This design was run with modified .lib files in place of the original ASAP7 PDK's. Gate delays, capacitances and power were changed (see the excerpt below), so these are not the results of the original ASAP7. The PDK's .lef, .gds and wire RC files are unchanged.

==> config.mk <==
export PLATFORM = asap7
export DESIGN_NAME = bingo_draw_unit
export DESIGN_NICKNAME = d
export VERILOG_FILES = /design/src/rtl/bingo_draw_unit.sv
export SDC_FILE = /design/constraint.sdc
export NUM_CORES = 1
export LEC_CHECK = 0
export BC_NLDM_LIB_FILES = /design/modified/asap7sc7p5t_AO_RVT_FF_nldm_211120.lib /design/modified/asap7sc7p5t_INVBUF_RVT_FF_nldm_220122.lib /design/modified/asap7sc7p5t_OA_RVT_FF_nldm_211120.lib /design/modified/asap7sc7p5t_SIMPLE_RVT_FF_nldm_211120.lib /design/modified/asap7sc7p5t_SEQ_RVT_FF_nldm_220123.lib
export BUFFER_PORTS_ARGS = -buffer_cell BUFx2_ASAP7_75t_R
export CELL_PAD_IN_SITES_DETAIL_PLACEMENT = 2
export CELL_PAD_IN_SITES_GLOBAL_PLACEMENT = 2
export CORE_UTILIZATION = 42
export CORNER = BC
export CTS_CLUSTER_DIAMETER = 5
export CTS_CLUSTER_SIZE = 14
export DETAILED_ROUTE_END_ITERATION = 8
export GPL_TIMING_DRIVEN = 0
export PLACE_DENSITY = 0.86
export SETUP_SLACK_MARGIN = 15.0
export SYNTH_ARGS = -nofsm -noshare
export SYNTH_HDL_FRONTEND = slang
export SYNTH_SLANG_ARGS = --single-unit
==> constraint.sdc <==
# times in ps, capacitances in fF
create_clock -name clk -period 1050 [get_ports clk]
set_input_delay 210 -clock clk [delete_from_list [all_inputs] [get_ports clk]]
set_output_delay 210 -clock clk [all_outputs]
set_load 2 [all_outputs]
==> src/rtl/bingo_draw_unit.sv <==
// BinGo draw engine: picks balls 1..MAX_NUM without replacement from an external PRNG,
// resampling rejected values and falling back to a linear bitmap scan after MAX_TRIES misses.
module bingo_draw_unit #(
  parameter int DATA_WIDTH = 8,
  parameter int MAX_NUM    = 75,
  parameter int MAX_TRIES  = 16
) (
  input  logic                  clk,
  input  logic                  rstn,
  input  logic                  new_game,
  input  logic                  draw_req,
  input  logic [DATA_WIDTH-1:0] rnd_in,
  output logic                  rnd_en,
  output logic                  draw_valid,
  output logic [6:0]            draw_num,
  output logic [6:0]            draw_count,
  output logic                  busy,
  output logic                  all_drawn,
  output logic                  draw_err
);

  typedef enum logic [1:0] {
    IDLE   = 2'd0,
    SAMPLE = 2'd1,
    CHECK  = 2'd2,
    SCAN   = 2'd3
  } state_t;

  localparam logic [6:0] MAX_BALL  = 7'(MAX_NUM);
  localparam logic [7:0] TRY_LIMIT = 8'(MAX_TRIES);

  state_t             state_r, state_s;
  logic [MAX_NUM-1:0] bitmap_r, bitmap_s;
  logic [7:0]         tries_r, tries_s, tries_inc_s;
  logic [6:0]         scan_idx_r, scan_idx_s;
  logic [6:0]         draw_num_r, draw_num_s;
  logic [6:0]         draw_count_r, draw_count_s;
  logic               draw_valid_r, draw_valid_s;
  logic               draw_err_r, draw_err_s;
  logic [6:0]         cand_s;
  logic               cand_ok_s;
  logic [127:0]       drawn_ext_s;

  // Returns the bitmap with the bit for the given ball (1-based) set.
  function automatic logic [MAX_NUM-1:0] mark_ball(input logic [MAX_NUM-1:0] bm,
                                                   input logic [6:0] ball);
    logic [MAX_NUM-1:0] res;
    res = bm;
    res[ball - 7'd1] = 1'b1;
    return res;
  endfunction

  // Only the low seven PRNG bits form a candidate; the rest are deliberately dropped.
  generate
    if (DATA_WIDTH > 7) begin : g_unused_rnd
      logic unused_rnd_s;
      assign unused_rnd_s = ^rnd_in[DATA_WIDTH-1:7];
    end
  endgenerate

  // Zero-extended bitmap lets any 7-bit index be looked up safely.
  assign drawn_ext_s = 128'(bitmap_r);
  assign cand_s      = rnd_in[6:0];
  assign cand_ok_s   = (cand_s != 7'd0) && (cand_s <= MAX_BALL) && !drawn_ext_s[cand_s - 7'd1];
  assign tries_inc_s = tries_r + 8'd1;

  assign rnd_en     = (state_r == SAMPLE);
  assign busy       = (state_r != IDLE);
  assign all_drawn  = (draw_count_r == MAX_BALL);
  assign draw_valid = draw_valid_r;
  assign draw_num   = draw_num_r;
  assign draw_count = draw_count_r;
  assign draw_err   = draw_err_r;

  // Next-state and datapath update; new_game overrides every state.
  always_comb begin
    state_s      = state_r;
    bitmap_s     = bitmap_r;
    tries_s      = tries_r;
    scan_idx_s   = scan_idx_r;
    draw_num_s   = draw_num_r;
    draw_count_s = draw_count_r;
    draw_valid_s = 1'b0;
    draw_err_s   = 1'b0;
    if (new_game) begin
      state_s      = IDLE;
      bitmap_s     = '0;
      tries_s      = 8'd0;
      scan_idx_s   = 7'd0;
      draw_num_s   = 7'd0;
      draw_count_s = 7'd0;
    end else begin
      case (state_r)
        IDLE: begin
          if (draw_req && !all_drawn) begin
            tries_s = 8'd0;
            state_s = SAMPLE;
          end else if (draw_req) begin
            draw_err_s = 1'b1;
          end else begin
            state_s = IDLE;
          end
        end
        SAMPLE: state_s = CHECK;
        CHECK: begin
          if (cand_ok_s) begin
            bitmap_s     = mark_ball(bitmap_r, cand_s);
            draw_num_s   = cand_s;
            draw_count_s = draw_count_r + 7'd1;
            draw_valid_s = 1'b1;
            state_s      = IDLE;
          end else if (tries_inc_s == TRY_LIMIT) begin
            tries_s    = tries_inc_s;
            scan_idx_s = 7'd0;
            state_s    = SCAN;
          end else begin
            tries_s = tries_inc_s;
            state_s = SAMPLE;
          end
        end
        SCAN: begin
          // Termination is guaranteed: entry required at least one clear bit.
          if (!drawn_ext_s[scan_idx_r]) begin
            bitmap_s     = mark_ball(bitmap_r, scan_idx_r + 7'd1);
            draw_num_s   = scan_idx_r + 7'd1;
            draw_count_s = draw_count_r + 7'd1;
            draw_valid_s = 1'b1;
            state_s      = IDLE;
          end else begin
            scan_idx_s = scan_idx_r + 7'd1;
          end
        end
        default: state_s = IDLE;
      endcase
    end
  end

  // State and datapath registers.
  always_ff @(posedge clk or negedge rstn) begin
    if (!rstn) begin
      state_r      <= IDLE;
      bitmap_r     <= '0;
      tries_r      <= 8'd0;
      scan_idx_r   <= 7'd0;
      draw_num_r   <= 7'd0;
      draw_count_r <= 7'd0;
      draw_valid_r <= 1'b0;
      draw_err_r   <= 1'b0;
    end else begin
      state_r      <= state_s;
      bitmap_r     <= bitmap_s;
      tries_r      <= tries_s;
      scan_idx_r   <= scan_idx_s;
      draw_num_r   <= draw_num_s;
      draw_count_r <= draw_count_s;
      draw_valid_r <= draw_valid_s;
      draw_err_r   <= draw_err_s;
    end
  end

endmodule

==> asap7_excerpts/config.mk <==
# Excerpt of asap7/config.mk
# The design's config.mk overrides what is set with ?=.
export DONT_USE_CELLS          = *x1p*_ASAP7* *xp*_ASAP7*
export DONT_USE_CELLS          += SDF* ICG*
export MIN_ROUTING_LAYER       ?= M2
export MIN_CLK_ROUTING_LAYER   ?= M4
export MAX_ROUTING_LAYER       ?= M7
==> asap7_excerpts/tech.lef <==
# Excerpt of asap7/lef/asap7_tech_1x_201209.lef
LAYER M2
  TYPE ROUTING ;
  DIRECTION HORIZONTAL ;
  WIDTH 0.018 ;
  PITCH 0.045 0.036 ;
END M2
LAYER M3
  TYPE ROUTING ;
  DIRECTION VERTICAL ;
  PITCH 0.036 ;
  WIDTH 0.018 ;
END M3
LAYER M4
  TYPE ROUTING ;
  DIRECTION HORIZONTAL ;
  PITCH 0.048 ;
  WIDTH 0.024 ;
END M4
LAYER M5
  TYPE ROUTING ;
  DIRECTION VERTICAL ;
  PITCH 0.048 ;
  WIDTH 0.024 ;
END M5
LAYER M6
  TYPE ROUTING ;
  DIRECTION HORIZONTAL ;
  PITCH 0.064 ;
  WIDTH 0.032 ;
END M6
LAYER M7
  TYPE ROUTING ;
  DIRECTION VERTICAL ;
  PITCH 0.064 ;
  WIDTH 0.032 ;
  TYPE ROUTING ;
  DIRECTION VERTICAL ;
END M7
# Excerpt of asap7/lef/asap7sc7p5t_28_R_1x_220121a.lef
SITE asap7sc7p5t
  CLASS CORE ;
  SIZE 0.054 BY 0.270 ;
END asap7sc7p5t
==> asap7_excerpts/setRC.tcl <==
# Excerpt of asap7/setRC.tcl
# kohm/um and fF/um, for estimates until the routed wires are extracted.
set_layer_rc -layer M2 -resistance 4.62311E-02 -capacitance 1.84542E-01
set_layer_rc -layer M3 -resistance 3.63251E-02 -capacitance 1.53955E-01
set_layer_rc -layer M4 -resistance 2.03083E-02 -capacitance 1.89434E-01
set_layer_rc -layer M5 -resistance 1.93005E-02 -capacitance 1.71593E-01
set_layer_rc -layer M6 -resistance 1.18619E-02 -capacitance 1.76146E-01
set_layer_rc -layer M7 -resistance 1.25311E-02 -capacitance 1.47030E-01
set_wire_rc -signal -resistance 3.23151E-02 -capacitance 1.73323E-01
set_wire_rc -clock -resistance 5.13971E-02 -capacitance 1.44549E-01
==> asap7_excerpts/modified/cells.lib <==
/* modified .lib: these are not the original PDK's values */
/* Excerpt of the modified library that the flow read. It holds, for a selection of cell families,
   the type with the most total area after synthesis (run 1). Some cells of the worst setup path
   after layout (run 1) are included. Delay tables are given for some arcs of that path, cut to the
   rows and columns near its slews and loads. Further tables are examples, with their first few
   index points only. Units and nominal conditions, the same in each file, are given once.
   Everything else is left out. */
/* /design/modified/asap7sc7p5t_AO_RVT_FF_nldm_211120.lib (modified) */
library (asap7sc7p5t_AO_RVT_FF_nldm_211120) {
  delay_model : table_lookup;
  capacitive_load_unit (1,ff);
  leakage_power_unit : "1pW";
  time_unit : "1ps";
  voltage_unit : "1V";
  nom_voltage : 0.77;
  lu_table_template (delay_template_7x7_x1) {
    variable_1 : input_net_transition;
    variable_2 : total_output_net_capacitance;
  }
  cell (AO21x1_ASAP7_75t_R) {
    area : 0.08748;
    leakage_power () {
      value : 36.0866;
    }
    pin (Y) {
      direction : output;
      function : "(A1 * A2) + (B)";
    }
    pin (A1) {
      direction : input;
      capacitance : 0.651008;
    }
    pin (A2) {
      direction : input;
      capacitance : 0.665882;
    }
    pin (B) {
      direction : input;
      capacitance : 0.666186;
    }
  }
  cell (AO31x2_ASAP7_75t_R) {
    area : 0.23328;
    pin (Y) {
      direction : output;
      function : "(A1 * A2 * A3) + (B)";
      timing () {
        related_pin : "A1";
        timing_sense : positive_unate;
        timing_type : combinational;
        cell_fall (delay_template_7x7_x1) {
          index_1 ("5, 10, 20");
          index_2 ("2.88, 5.76, 11.52");
          values ( \
            "18.2281, 22.7021, 30.9287", \
            "19.5367, 24.0097, 32.2346", \
            "21.7902, 26.3359, 34.5708" \
          );
        }
      }
    }
    pin (A1) {
      direction : input;
      capacitance : 1.29844;
    }
    pin (A2) {
      direction : input;
      capacitance : 1.21555;
    }
    pin (A3) {
      direction : input;
      capacitance : 1.20498;
    }
    pin (B) {
      direction : input;
      capacitance : 1.04577;
    }
  }
}
/* /design/modified/asap7sc7p5t_INVBUF_RVT_FF_nldm_220122.lib (modified) */
library (asap7sc7p5t_INVBUF_RVT_FF_nldm_211120) {
  lu_table_template (delay_template_7x7_x1) {
    variable_1 : input_net_transition;
    variable_2 : total_output_net_capacitance;
  }
  cell (BUFx2_ASAP7_75t_R) {
    area : 0.0729;
    leakage_power () {
      value : 47.8382;
    }
    pin (Y) {
      direction : output;
      function : "A";
    }
    pin (A) {
      direction : input;
      capacitance : 0.542419;
    }
  }
  cell (BUFx3_ASAP7_75t_R) {
    area : 0.08748;
    pin (Y) {
      direction : output;
      function : "A";
      timing () {
        related_pin : "A";
        timing_sense : positive_unate;
        timing_type : combinational;
        cell_fall (delay_template_7x7_x1) {
          index_1 ("10, 20, 40");
          index_2 ("2.88, 5.76, 11.52");
          values ( \
            "13.8607, 16.2994, 20.619", \
            "16.6332, 19.0764, 23.4076", \
            "20.8742, 23.4257, 27.8421" \
          );
        }
      }
    }
    pin (A) {
      direction : input;
      capacitance : 0.651902;
    }
  }
  cell (INVx1_ASAP7_75t_R) {
    area : 0.04374;
    leakage_power () {
      value : 14.6773;
    }
    pin (Y) {
      direction : output;
      function : "!A";
      timing () {
        related_pin : "A";
        timing_sense : negative_unate;
        timing_type : combinational;
        cell_fall (delay_template_7x7_x1) {
          index_1 ("40, 80");
          index_2 ("0.72, 1.44, 2.88");
          values ( \
            "12.2498, 17.0519, 24.4895", \
            "15.204, 21.6477, 31.4675" \
          );
        }
      }
    }
    pin (A) {
      direction : input;
      capacitance : 0.772599;
    }
  }
}
/* /design/modified/asap7sc7p5t_OA_RVT_FF_nldm_211120.lib (modified) */
library (asap7sc7p5t_OA_RVT_FF_nldm_211120) {
  lu_table_template (delay_template_7x7_x1) {
    variable_1 : input_net_transition;
    variable_2 : total_output_net_capacitance;
  }
  power_lut_template (power_template_7x7_x1) {
    variable_1 : input_transition_time;
    variable_2 : total_output_net_capacitance;
  }
  cell (OA211x2_ASAP7_75t_R) {
    area : 0.11664;
    leakage_power () {
      value : 39.5532;
    }
    pin (Y) {
      direction : output;
      function : "(A1 * B * C) + (A2 * B * C)";
      timing () {
        related_pin : "A2";
        timing_sense : positive_unate;
        timing_type : combinational;
        cell_rise (delay_template_7x7_x1) {
          index_1 ("10, 20");
          index_2 ("1.44, 2.88");
          values ( \
            "20.9174, 23.8926", \
            "23.8631, 26.8182" \
          );
        }
      }
      internal_power () {
        related_pin : "C";
        when : "(!A1 * A2 * B)";
        rise_power (power_template_7x7_x1) {
          index_1 ("5, 10");
          index_2 ("1.44, 2.88, 5.76");
          values ( \
            "0.234615, 0.240748, 0.250188", \
            "0.232439, 0.238365, 0.247886" \
          );
        }
      }
    }
    pin (A1) {
      direction : input;
      capacitance : 0.649399;
    }
    pin (A2) {
      direction : input;
      capacitance : 0.684503;
    }
    pin (B) {
      direction : input;
      capacitance : 0.52442;
    }
    pin (C) {
      direction : input;
      capacitance : 0.536713;
    }
  }
}
/* /design/modified/asap7sc7p5t_SIMPLE_RVT_FF_nldm_211120.lib (modified) */
library (asap7sc7p5t_SIMPLE_RVT_FF_nldm_250407) {
  lu_table_template (delay_template_7x7) {
    variable_1 : input_net_transition;
    variable_2 : total_output_net_capacitance;
  }
  power_lut_template (power_template_7x7) {
    variable_1 : input_transition_time;
    variable_2 : total_output_net_capacitance;
  }
  cell (AND3x1_ASAP7_75t_R) {
    area : 0.08748;
    cell_leakage_power : 25.7929;
    leakage_power () {
      value : 25.7929;
    }
    pin (Y) {
      direction : output;
      function : "(A * B * C)";
      timing () {
        related_pin : "B";
        timing_sense : positive_unate;
        timing_type : combinational;
        cell_rise (delay_template_7x7) {
          index_1 ("10, 20, 40, 80");
          index_2 ("2.88, 5.76");
          values ( \
            "21.3013, 28.1831", \
            "22.9216, 29.8007", \
            "25.3921, 32.4198", \
            "28.8727, 35.9106" \
          );
        }
      }
    }
    pin (A) {
      direction : input;
      capacitance : 0.79052;
    }
    pin (B) {
      direction : input;
      capacitance : 0.741061;
    }
    pin (C) {
      direction : input;
      capacitance : 0.780955;
    }
  }
  cell (NAND2x1_ASAP7_75t_R) {
    area : 0.08748;
    cell_leakage_power : 29.9393;
    leakage_power () {
      value : 29.9393;
    }
    pin (Y) {
      direction : output;
      function : "(!A) + (!B)";
      internal_power () {
        related_pin : "B";
        rise_power (power_template_7x7) {
          index_1 ("5, 10, 20");
          index_2 ("0.72, 1.44, 2.88");
          values ( \
            "0.282301, 0.308647, 0.332752", \
            "0.257475, 0.280333, 0.306919", \
            "0.248699, 0.262373, 0.280718" \
          );
        }
      }
    }
    pin (A) {
      direction : input;
      capacitance : 1.00345;
    }
    pin (B) {
      direction : input;
      capacitance : 1.00491;
    }
  }
  cell (NAND2x2_ASAP7_75t_R) {
    area : 0.1458;
    pin (Y) {
      direction : output;
      function : "(!A) + (!B)";
      timing () {
        related_pin : "B";
        timing_sense : negative_unate;
        timing_type : combinational;
        cell_rise (delay_template_7x7) {
          index_1 ("20, 40");
          index_2 ("2.88, 5.76, 11.52, 23.04");
          values ( \
            "12.3166, 16.5471, 23.9685, 38.584", \
            "16.2478, 21.8009, 30.4993, 45.1856" \
          );
        }
      }
    }
    pin (A) {
      direction : input;
      capacitance : 1.95215;
    }
    pin (B) {
      direction : input;
      capacitance : 2.06624;
    }
  }
  cell (NOR2x1_ASAP7_75t_R) {
    area : 0.08748;
    cell_leakage_power : 33.9459;
    leakage_power () {
      value : 33.9459;
    }
    pin (Y) {
      direction : output;
      function : "(!A * !B)";
      timing () {
        related_pin : "A";
        timing_sense : negative_unate;
        timing_type : combinational;
        cell_rise (delay_template_7x7) {
          index_1 ("5, 10, 20");
          index_2 ("0.72, 1.44");
          values ( \
            "8.58054, 10.9695", \
            "10.1218, 12.587", \
            "12.1074, 15.0466" \
          );
        }
      }
    }
    pin (A) {
      direction : input;
      capacitance : 1.28554;
    }
    pin (B) {
      direction : input;
      capacitance : 1.30294;
    }
  }
  cell (OR3x1_ASAP7_75t_R) {
    area : 0.08748;
    cell_leakage_power : 54.605;
    leakage_power () {
      value : 54.605;
    }
    pin (Y) {
      direction : output;
      function : "(A) + (B) + (C)";
    }
    pin (A) {
      direction : input;
      capacitance : 0.817119;
    }
    pin (B) {
      direction : input;
      capacitance : 0.766484;
    }
    pin (C) {
      direction : input;
      capacitance : 0.807835;
    }
  }
  cell (OR5x1_ASAP7_75t_R) {
    area : 0.11664;
    pin (Y) {
      direction : output;
      function : "(A) + (B) + (C) + (D) + (E)";
      timing () {
        related_pin : "D";
        timing_sense : positive_unate;
        timing_type : combinational;
        cell_fall (delay_template_7x7) {
          index_1 ("10, 20, 40, 80");
          index_2 ("0.72, 1.44, 2.88, 5.76");
          values ( \
            "32.9073, 36.1792, 41.4773, 50.236", \
            "34.6102, 37.882, 43.1771, 51.9374", \
            "37.4839, 40.7854, 46.1098, 54.8782", \
            "41.4147, 44.8185, 50.3405, 59.3381" \
          );
        }
      }
    }
    pin (A) {
      direction : input;
      capacitance : 0.709175;
    }
    pin (B) {
      direction : input;
      capacitance : 0.653097;
    }
    pin (C) {
      direction : input;
      capacitance : 0.650593;
    }
    pin (D) {
      direction : input;
      capacitance : 0.6511;
    }
    pin (E) {
      direction : input;
      capacitance : 0.702061;
    }
  }
  cell (TIEHIx1_ASAP7_75t_R) {
    area : 0.04374;
    cell_leakage_power : 0.406478;
    leakage_power () {
      value : 0.406478;
    }
    pin (H) {
      direction : output;
      function : "1";
    }
  }
  cell (XNOR2x2_ASAP7_75t_R) {
    area : 0.16038;
    cell_leakage_power : 86.4444;
    leakage_power () {
      value : 86.4444;
    }
    pin (Y) {
      direction : output;
      function : "(A * B) + (!A * !B)";
      timing () {
        related_pin : "B";
        timing_sense : non_unate;
        timing_type : combinational;
        cell_rise (delay_template_7x7) {
          index_1 ("20, 40, 80");
          index_2 ("2.88, 5.76, 11.52");
          values ( \
            "38.6381, 44.5396, 55.7631", \
            "43.864, 49.7685, 60.9927", \
            "51.4227, 57.3282, 68.558" \
          );
        }
      }
    }
    pin (A) {
      direction : input;
      capacitance : 1.4502;
    }
    pin (B) {
      direction : input;
      capacitance : 1.35922;
    }
  }
}
/* /design/modified/asap7sc7p5t_SEQ_RVT_FF_nldm_220123.lib (modified) */
library (asap7sc7p5t_SEQ_RVT_FF_nldm_220123) {
  lu_table_template (delay_template_7x7) {
    variable_1 : input_net_transition;
    variable_2 : total_output_net_capacitance;
  }
  power_lut_template (passive_power_template_7x1) {
    variable_1 : input_transition_time;
  }
  cell (DFFASRHQNx1_ASAP7_75t_R) {
    area : 0.37908;
    leakage_power () {
      value : 81.9885;
    }
    pin (QN) {
      direction : output;
      function : "IQN";
      timing () {
        related_pin : "CLK";
        timing_sense : non_unate;
        timing_type : rising_edge;
        cell_rise (delay_template_7x7) {
          index_1 ("5, 10");
          index_2 ("0.72, 1.44");
          values ( \
            "41.7466, 45.7377", \
            "43.4587, 47.4611" \
          );
        }
      }
    }
    pin (CLK) {
      direction : input;
      capacitance : 0.488057;
      internal_power () {
        when : "(!D * !RESETN * !SETN * !QN)";
        rise_power (passive_power_template_7x1) {
          index_1 ("5, 10");
          values ( \
            "0.491715, 0.4846" \
          );
        }
      }
    }
    pin (D) {
      direction : input;
      capacitance : 0.604726;
    }
    pin (RESETN) {
      direction : input;
      capacitance : 0.778822;
    }
    pin (SETN) {
      direction : input;
      capacitance : 1.12953;
    }
    ff (IQN,IQNN) {
      clear : "!SETN";
      clocked_on : "CLK";
      next_state : "!D";
      preset : "!RESETN";
    }
  }
}
Results with the modified .lib:
# ---- Cells and area after synthesis (run 1), for the excerpt's cell types
# lib_cell count area_um2
set synth_cell_usage {}
lappend synth_cell_usage {DFFASRHQNx1 108 40.941}
lappend synth_cell_usage {OA211x2 108 12.597}
lappend synth_cell_usage {NAND2x1 77 6.736}
lappend synth_cell_usage {AO21x1 64 5.599}
lappend synth_cell_usage {INVx1 106 4.636}
lappend synth_cell_usage {OR3x1 52 4.549}
lappend synth_cell_usage {BUFx2 59 4.301}
lappend synth_cell_usage {AND3x1 35 3.062}
lappend synth_cell_usage {NOR2x1 24 2.100}
lappend synth_cell_usage {AO31x2 4 0.933}
lappend synth_cell_usage {BUFx3 10 0.875}
lappend synth_cell_usage {XNOR2x2 5 0.802}
lappend synth_cell_usage {OR5x1 4 0.467}
lappend synth_cell_usage {NAND2x2 1 0.146}
lappend synth_cell_usage {TIEHIx1 1 0.044}
lappend synth_cell_usage {{other types (25)} 284 33.796}
lappend synth_cell_usage {{all cells} 942 121.583}

# ---- Slew, load and delay along the final worst setup path (run 1)
# Loads are pin plus wire capacitance. Wire resistance can move a delay away from a plain table lookup.
dict set report layout_launch {
  kind {input to register}
  input_arrival_ps 210.0
}
# lib_cell pins edge_in_out wire_delay_in_ps input_slew_ps load_cap_fF cell_delay_ps t_out_ps
set layout_arcs {}
lappend layout_arcs {BUFx2 {A -> Y} {fall -> fall} 0.0 0.1 5.09 14.6 224.7}
lappend layout_arcs {BUFx3 {A -> Y} {fall -> fall} 1.2 15.8 10.48 20.7 246.5}
lappend layout_arcs {OR5x1 {D -> Y} {fall -> fall} 1.1 20.4 4.02 46.5 294.1}
lappend layout_arcs {XNOR2x2 {B -> Y} {fall -> rise} 0.5 30.6 9.87 53.9 348.5}
lappend layout_arcs {INVx1 {A -> Y} {rise -> fall} 3.6 52.6 0.75 13.4 365.5}
lappend layout_arcs {OR5x1 {D -> Y} {fall -> fall} 0.1 17.6 1.93 39.1 404.7}
lappend layout_arcs {AO31x2 {A1 -> Y} {fall -> fall} 0.3 19.2 8.41 28.5 433.5}
lappend layout_arcs {NAND2x2 {B -> Y} {fall -> rise} 2.4 32.4 9.75 24.0 459.9}
lappend layout_arcs {AND3x1 {B -> Y} {rise -> rise} 0.6 37.9 4.80 29.3 489.8}
lappend layout_arcs {BUFx6f {A -> Y} {rise -> rise} 0.5 30.0 11.12 18.1 508.5}
lappend layout_arcs {BUFx6f {A -> Y} {rise -> rise} 2.2 16.1 9.07 15.5 526.2}
lappend layout_arcs {OA211x2 {A2 -> Y} {rise -> rise} 0.7 12.2 0.69 20.0 547.0}
dict set report layout_path_end {
  t_arrival_ps 547.0
  t_required_ps 1081.5
  path_slack_ps 534.4
}

Results with the modified .lib:
==> flow_metrics.py, run 1 <==
metrics = {
    "logic_synthesis": {
        "synth_top_cell_by_area": "DFFASRHQNx1",
        "synth_comb_area_leader": "compound AO/OA/AOI/OAI gates",
        "synth_top_area_frac": 0.337,
        "avgSynthCellArea_um2": 0.129,
        "synth-simple-area-share": 0.201,
        "yosysSeqAreaShare": 0.337,
        "syn_inst": 942,
        "synthAdderAreaFrac": 0,
        "synth_common_cells": "DFFASRHQNx1, OA211x2, INVx1",
        "synth_area_um2": 122,
        "ys_types": 40,
        "ys_ff_latch": 108,
        "synth_xor_area_frac": 0.00660,
        "postSynth.asyncResetShare": 1.00,
        "ys_top_cells_by_area": "DFFASRHQNx1, OA211x2, OAI21x1",
        "synth_top_flop_cell": "DFFASRHQNx1",
        "synth_compound_area_frac": 0.367,
        "yosys_warnings": 1,
    },
    "sta": {
        "period_needed_ps": 516,
        "fmax_ghz": 1.94,
        "maxSlewHeadroom": 0.644,
        "fin_crit_sh": 0.491,
        "worst_pin_slew_ps": 114,
        "skew_ps": 5.56,
        "setup_violations": 0,
        "rsz0062_at_grt": "no",
        "hold_ws_ps": 46.4,
        "tns_ps": 0,
        "final_hold_viol_count": 0,
        "slew_violations": 0,
    },
    "clock_tree": {
        "cts_buffers": 9,
        "cts_setup_buffers": 0,
        "clock_sinks": 108,
        "cts_resized": 0,
        "clk_latency_ps": 48,
        "max-clock-path-buffers": 2,
        "cts_tree": "done",
        "htreeDepth": 3,
        "hold_buffers": 0,
        "root_buffer": "BUFx4",
        "cts.clk_slew.worst_paths_ps": 24,
    },
    "floorplanning": {
        "dieArea_um2": 362,
        "die_y_um": 19.0,
        "core_um2": 284,
        "rows": 62,
        "start_util": 0.428,
        "top_level_ports": 31,
        "dieWidth_um": 19.0,
    },
    "routing": {
        "routed_wl_mm": 4.10,
        "post_drt_wl_per_cell_um": 3.37,
        "dr_wl_m3_mm": 2.03,
        "drc": 0,
        "viasPerCell": 8.73,
        "via_count": 10610,
        "drtIter0Drc": 351,
        "drtPass1Iterations": 4,
        "wl_m2_mm": 1.51,
        "wl_m4_um": 453,
        "ant_nets": 0,
    },
    "critical_path": {
        "worstPathCellList": "BUFx2 -> BUFx3 -> OR5x1 -> XNOR2x2 -> INVx1 -> OR5x1 -> AO31x2 -> NAND2x2 -> AND3x1 -> BUFx6f -> BUFx6f -> OA211x2",
        "slowest_delay_ps": 54,
        "crit_path_end_kind": "flip-flop",
        "required_ps": 1081,
        "start_kind": "primary input",
        "worst-endpoint-arrival_ps": 547,
        "crit_type": "primary input to flip-flop",
        "critical_path.slowest_cell": "XNOR2x2",
        "timing.rr.end": "bitmap_r[49]$_DFFE_PN0P_",
        "r2r_setup_slack_ps": 646,
        "worst-path-max-fanout": 10,
        "r2r_start": "scan_idx_r[0]$_DFFE_PN0P_",
        "worst-r2r-cell-count": 12,
    },
    "power": {
        "vdd_drop_max_mv": 0.857,
        "power_density_mw_per_mm2": 2540,
        "leakagePower_nw": 33.4,
        "total_power_uw": 341,
    },
    "grt": {
        "grt.overflow.total": 0,
        "grt_pass1_vias": 9380,
        "grt_max_degree": 45,
        "grt.total_usage": 0.135,
        "grt_pass1_wl_mm": 5.89,
    },
    "hold_path": {
        "hold_path_class": "flip-flop to flip-flop",
        "whs_path_depth": 1,
        "hold_path_end": "draw_num[3]$_DFFE_PN0P_",
        "worstHoldStart": "draw_num[3]$_DFFE_PN0P_",
    },
    "finish": {
        "syn_to_final_growth_pct": 10.2,
        "final_net_count": 1098,
        "n_antenna_cell": 0,
        "drive_gt1_frac": 0.328,
    },
    "run_status": {
        "outcome": "finished, final reports clean",
    },
    "placement": {
        "dp_hpwl_mm": 3.04,
        "place_congestion": 0.655,
        "port_buffers": 24,
    },
    "job": {
        "cap_violations": 0,
    },
}
sequential cells by signal, indices dropped and copies added, names as in the netlist:
| register | count |
|---|---|
| state_r | 2 |
| draw_err | 1 |
| draw_num | 7 |
| draw_count | 7 |
| tries_r | 8 |
| draw_valid | 1 |
| bitmap_r | 75 |
| scan_idx_r | 7 |
cell type report:
type                    count  area [µm²]
tie cells                 108        4.72
inverters                 106        4.64
multi-input cells         651        69.8
clock buffers              11        1.31
well taps                 124        3.62
fillers                  1981         150
clock inverters             5       0.452
repair buffers             26        2.39
plain buffers              76        6.17
flip-flops and latches    108        40.9
stage by stage:
step / util / instance area, µm² / worst slack (ps) / instances
3_5_place_dp: 0.466 / 132 / 493 / 1199
6_report: 0.472 / 134 / 534 / 1215
4_1_cts: 0.472 / 134 / 541 / 1215
5_1_grt: 0.472 / 134 / 530 / 1215
2_1_floorplan: - / 126 / 545 / 1049
3_3_place_gp: 0.464 / 132 / 495 / 1197
report_power, final:
part / total, mW / internal (mW) / switching (mW)
Sequential: 0.140 / 0.136 / 0.00414
Combinational: 0.0952 / 0.0403 / 0.0549
Clock: 0.106 / 0.0490 / 0.0568
worst max-delay path by stage:
| stage | from | endpoint | slack (ps) | depth (start not counted) |
|---|---|---|---|---|
| after CTS | rnd_in[0] | bitmap_r[39]$_DFFE_PN0P_ | 541 | 12 |
| final | rnd_in[0] | bitmap_r[49]$_DFFE_PN0P_ | 534 | 12 |
| after floorplan | rnd_in[2] | bitmap_r[49]$_DFFE_PN0P_ | 545 | 12 |
| after global routing | rnd_in[0] | bitmap_r[39]$_DFFE_PN0P_ | 530 | 12 |
| after global placement | rnd_in[0] | bitmap_r[38]$_DFFE_PN0P_ | 495 | 12 |
| after detailed placement | rnd_in[0] | bitmap_r[38]$_DFFE_PN0P_ | 493 | 12 |
worst max-delay path, delay by kind of cell:
family / cells / cell delay (ps)
AOI/OAI and AO/OA: 2 / 48
and+or+nand+nor: 4 / 139
buffers and inverters: 5 / 82
xor gates and xnor gates: 1 / 54
metal layers:
layer | share of wire | vias to the layer above | GRT usage
M1 | - | 3564 | -
M2 | 0.37 | 6109 | 0.325
M3 | 0.49 | 836 | 0.283
M4 | 0.11 | 94 | 0.0222
M5 | 0.025 | 5 | 0.0248
M6 | 0.0015 | 2 | 0
M7 | 0 | - | 0
logic make-up (layout without fill, tap and decap cells):
| logic type | count (synthesis) | in the layout |
|---|---|---|
| xor+xnor | 5 | 5 |
| other cells | 1 | 108 |
| compound gates | 377 | 377 |
| buf+inv | 182 | 224 |
| flops | 108 | 108 |
| simple gates | 269 | 269 |
cells in the final DEF (no fill, tap or decap), types with 2 or more instances in the layout:
cell type,instances
OA211x2,108
DFFASRHQNx1,108
TIEHIx1,108
INVx1,106
BUFx2,84
NAND2x1,77
AO21x1,64
OAI21x1,62
OA21x2,62
OR3x1,52
AND3x1,35
AND2x2,34
AOI211x1,29
NOR2x1,24
OR2x2,14
AND4x1,12
AO221x1,12
BUFx3,10
BUFx4,9
AOI21x1,7
AO32x1,7
OR4x1,7
BUFx6f,6
OAI22x1,6
XNOR2x2,5
OR5x1,4
AO31x2,4
AND5x1,3
NOR3x1,3
AOI22x1,3
OA22x2,3
AO222x2,3
INVx5,3
BUFx16f,3
OR3x2,2
OA31x2,2
AO22x1,2
Note: power is estimated with default switching activity, not from simulation.
==> inputs of run 2 (changes only) <==
--- a/config.mk
+++ b/config.mk
@@ -5,17 +5,18 @@
 export SDC_FILE = /design/constraint.sdc
 export NUM_CORES = 1
 export LEC_CHECK = 0
+export ABC_AREA = 1
 export BC_NLDM_LIB_FILES = /design/modified/asap7sc7p5t_AO_RVT_FF_nldm_211120.lib /design/modified/asap7sc7p5t_INVBUF_RVT_FF_nldm_220122.lib /design/modified/asap7sc7p5t_OA_RVT_FF_nldm_211120.lib /design/modified/asap7sc7p5t_SIMPLE_RVT_FF_nldm_211120.lib /design/modified/asap7sc7p5t_SEQ_RVT_FF_nldm_220123.lib
 export BUFFER_PORTS_ARGS = -buffer_cell BUFx2_ASAP7_75t_R
 export CELL_PAD_IN_SITES_DETAIL_PLACEMENT = 2
 export CELL_PAD_IN_SITES_GLOBAL_PLACEMENT = 2
-export CORE_UTILIZATION = 42
+export CORE_UTILIZATION = 38
 export CORNER = BC
 export CTS_CLUSTER_DIAMETER = 5
 export CTS_CLUSTER_SIZE = 14
 export DETAILED_ROUTE_END_ITERATION = 8
 export GPL_TIMING_DRIVEN = 0
-export PLACE_DENSITY = 0.86
+export PLACE_DENSITY = 0.83
 export SETUP_SLACK_MARGIN = 15.0
 export SYNTH_ARGS = -nofsm -noshare
 export SYNTH_HDL_FRONTEND = slang
==> constraint.sdc (replaced) <==
# times in ps, capacitances in fF
create_clock -name clk -period 443 [get_ports clk]
set_input_delay 88.6 -clock clk [delete_from_list [all_inputs] [get_ports clk]]
set_output_delay 88.6 -clock clk [all_outputs]
set_load 2 [all_outputs]
Results with the modified .lib:
==> run 2 against run 1 <==
Compared with the run above:
- synthesized cell count increased by 13%
- register-to-register slack got worse by 580 ps
- count of clock-buffer cells in the layout increased by 2
- core utilization decreased by 5.1 points
- combinational power increased by 100%
- wire length increased by 0.41%
- largest power group unchanged
==> flow_metrics.py, run 2 <==
metrics = {
    "critical_path": {
        "start_kind": "primary input",
        "crit_path_end_kind": "flip-flop",
        "worst-r2r-cell-count": 16,
        "worst-path-max-fanout": 10,
        "critical_path.slowest_cell": "OAI21x1",
        "crit_top_cell": "BUFx6f",
        "worstPathCellList": "BUFx2 -> BUFx6f -> OAI21x1 -> NAND2x2 -> NAND3x1 -> AND2x2 -> NAND2x1 -> NAND3x1 -> NOR2x1 -> OAI21x1 -> NAND2x2 -> NAND2x1 -> BUFx6f -> BUFx6f -> BUFx12f -> AOI21x1",
        "slowest_delay_ps": 47,
        "crit_type": "primary input to flip-flop",
        "required_ps": 483,
        "worst-endpoint-arrival_ps": 420,
    },
    "sta": {
        "period_needed_ps": 379,
        "tns_ps": 0,
        "skew_ps": 5.04,
        "fin_crit_sh": 0.857,
        "worst_pin_slew_ps": 116,
        "maxSlewHeadroom": 0.638,
        "fmax_ghz": 2.64,
        "rsz0062_at_grt": "no",
        "slew_violations": 0,
        "setup_violations": 0,
        "final_hold_viol_count": 0,
    },
    "logic_synthesis": {
        "synth_top_flop_cell": "DFFASRHQNx1",
        "syn_inst": 1069,
        "ys_types": 35,
        "avgSynthCellArea_um2": 0.125,
        "synth_top_cell_by_area": "DFFASRHQNx1",
        "synth.most_common_cell": "NAND2x1",
        "ys_top_cells_by_area": "DFFASRHQNx1, NAND2x1, AOI21x1",
        "synth_top_area_frac": 0.306,
        "ys_ff_latch": 108,
        "yosys_warnings": 1,
        "synth_area_um2": 134,
        "synth_common_cells": "NAND2x1, INVx1, DFFASRHQNx1",
        "postSynth.asyncResetShare": 1.00,
        "yosysSeqAreaShare": 0.306,
    },
    "grt": {
        "grt.total_usage": 0.117,
        "grt.overflow.total": 0,
        "grt_max_degree": 44,
        "grt_pass1_vias": 9893,
        "grt_pass1_wl_mm": 6.03,
    },
    "finish": {
        "fill_cells": 2284,
        "mostFrequentLayoutCells": "NAND2x1, INVx1, DFFASRHQNx1, TIEHIx1, AOI21x1",
        "largest_reg_flops": 75,
        "reg_top3": "bitmap_r (75), tries_r (8)",
        "drive_gt1_frac": 0.197,
        "fin_area_um2": 147,
        "n_antenna_cell": 0,
        "syn_to_final_growth_pct": 9.80,
        "final_net_count": 1228,
        "top_register": "bitmap_r",
        "mostFrequentLayoutCell": "NAND2x1",
    },
    "routing": {
        "drtIter0Drc": 315,
        "routed_wl_mm": 4.12,
        "viasPerCell": 7.84,
        "dr_wl_m3_mm": 2.12,
        "drtPass1Iterations": 6,
        "drc": 0,
        "wl_m2_mm": 1.55,
        "via_count": 10650,
        "wl_m4_um": 374,
        "post_drt_wl_per_cell_um": 3.03,
        "ant_nets": 0,
        "top_layer_used": "M5",
    },
    "placement": {
        "place_congestion": 0.613,
        "dp_hpwl_mm": 3.02,
        "placed_area_um2": 145,
        "port_buffers": 26,
    },
    "clock_tree": {
        "cts.clk_slew.worst_paths_ps": 20,
        "clock_sinks": 108,
        "hold_buffers": 0,
        "cts_buffers": 9,
        "clk_latency_ps": 49,
        "cts_tree": "done",
        "cts_setup_buffers": 0,
        "root_buffer": "BUFx4",
        "max-clock-path-buffers": 2,
        "cts_resized": 0,
        "htreeDepth": 3,
    },
    "floorplanning": {
        "top_level_ports": 31,
        "rows": 69,
        "core_um2": 349,
        "dieArea_um2": 431,
        "die_y_um": 20.8,
        "dieWidth_um": 20.8,
        "start_util": 0.383,
    },
    "run_status": {
        "outcome": "finished, final reports clean",
    },
    "power": {
        "power_density_mw_per_mm2": 5090,
        "vdd_drop_max_mv": 2.63,
        "leakagePower_nw": 35.0,
    },
    "job": {
        "cap_violations": 0,
    },
    "hold_path": {
        "hold_path_class": "primary input to asynchronous set/reset pin",
    },
}
## run 2: cell types whose count changed after synthesis, moves of 18 or more
cell / previous run / this run
NAND2x1: 77 / 249
OA211x2: 108 / 0
AOI21x1: 7 / 86
NAND3x1: 1 / 59
OR3x1: 52 / 1
AO221x1: 12 / 43
AOI211x1: 29 / 0
AND2x2: 34 / 56
BUFx2: 59 / 41
## run 2: power by group
part           total [mW]  internal [mW]  switching [mW]
combinational       0.195         0.0717           0.123
clock               0.233          0.105           0.128
sequential          0.320          0.314         0.00594
total               0.749          0.491           0.258
## run 2: stage by stage
| stage | utilization | worst slack, ps | total power, mW | std cells | hold slack, ps |
|---|---|---|---|---|---|
| floorplan | - | 93.8 | 0.479 | 1176 | 44.7 |
| global placement | 0.414 | 27.4 | 0.518 | 1340 | 45.7 |
| detailed placement | 0.416 | 25.8 | 0.524 | 1343 | 46.2 |
| CTS | 0.421 | 76.7 | 0.752 | 1359 | 27.6 |
| global route | 0.421 | 57.0 | 0.769 | 1359 | 26.6 |
| finish | 0.421 | 63.5 | 0.749 | 1359 | 29.9 |
## run 2: per-layer routing
| layer | up-vias | track usage |
|---|---|---|
| M6 | 0 | 0 |
| M2 | 6222 | 0.267 |
| M1 | 3750 | - |
| M5 | 0 | 0.0165 |
| M7 | - | 0 |
| M3 | 603 | 0.251 |
| M4 | 75 | 0.0296 |
## run 2: worst max-delay path: cells and delay by family
family	cells	cell delay, ps
AO/OA/AOI/OAI	3	85
buffers and inverters	5	77
AND/OR/NAND/NOR	8	138
## run 2: cell type report
cell class | instances | area (µm²) | share of cell area
buffer | 61 | 5.21 | 0.0354
timing repair buffer | 29 | 2.86 | 0.0194
multi-input combinational | 774 | 82.0 | 0.558
clock buffer | 13 | 1.34 | 0.00913
clock inverter | 3 | 0.219 | 0.00149
tap | 138 | 4.02 | 0.0274
sequential | 108 | 40.9 | 0.279
tie | 108 | 4.72 | 0.0321
inverter | 125 | 5.63 | 0.0383
## run 2: cell families (layout without fill, tap and decap cells)
family | Yosys count | count (layout) | share of synthesized area
and+or+nand+nor | 466 | 466 | 0.343
AOI/OAI and AO/OA | 302 | 302 | 0.262
buffers and inverters | 186 | 231 | 0.0809
DFF | 108 | 108 | 0.306
xor gates and xnor gates | 6 | 6 | 0.00719
other | 1 | 108 | 0.000327
## run 2: final timing paths
check                                                from                         to  slack, ps
worst min register to register    bitmap_r[6]$_DFFE_PN0P_    bitmap_r[6]$_DFFE_PN0P_         46
max in group asynchronous                            rstn   bitmap_r[19]$_DFFE_PN0P_        337
worst min-delay path                                 rstn  draw_count[3]$_DFFE_PN0P_         30
min in group clk                  bitmap_r[6]$_DFFE_PN0P_    bitmap_r[6]$_DFFE_PN0P_         46
worst max register to register  scan_idx_r[1]$_DFFE_PN0P_   bitmap_r[45]$_DFFE_PN0P_         65
worst max-delay path                            rnd_in[1]   bitmap_r[47]$_DFFE_PN0P_         64
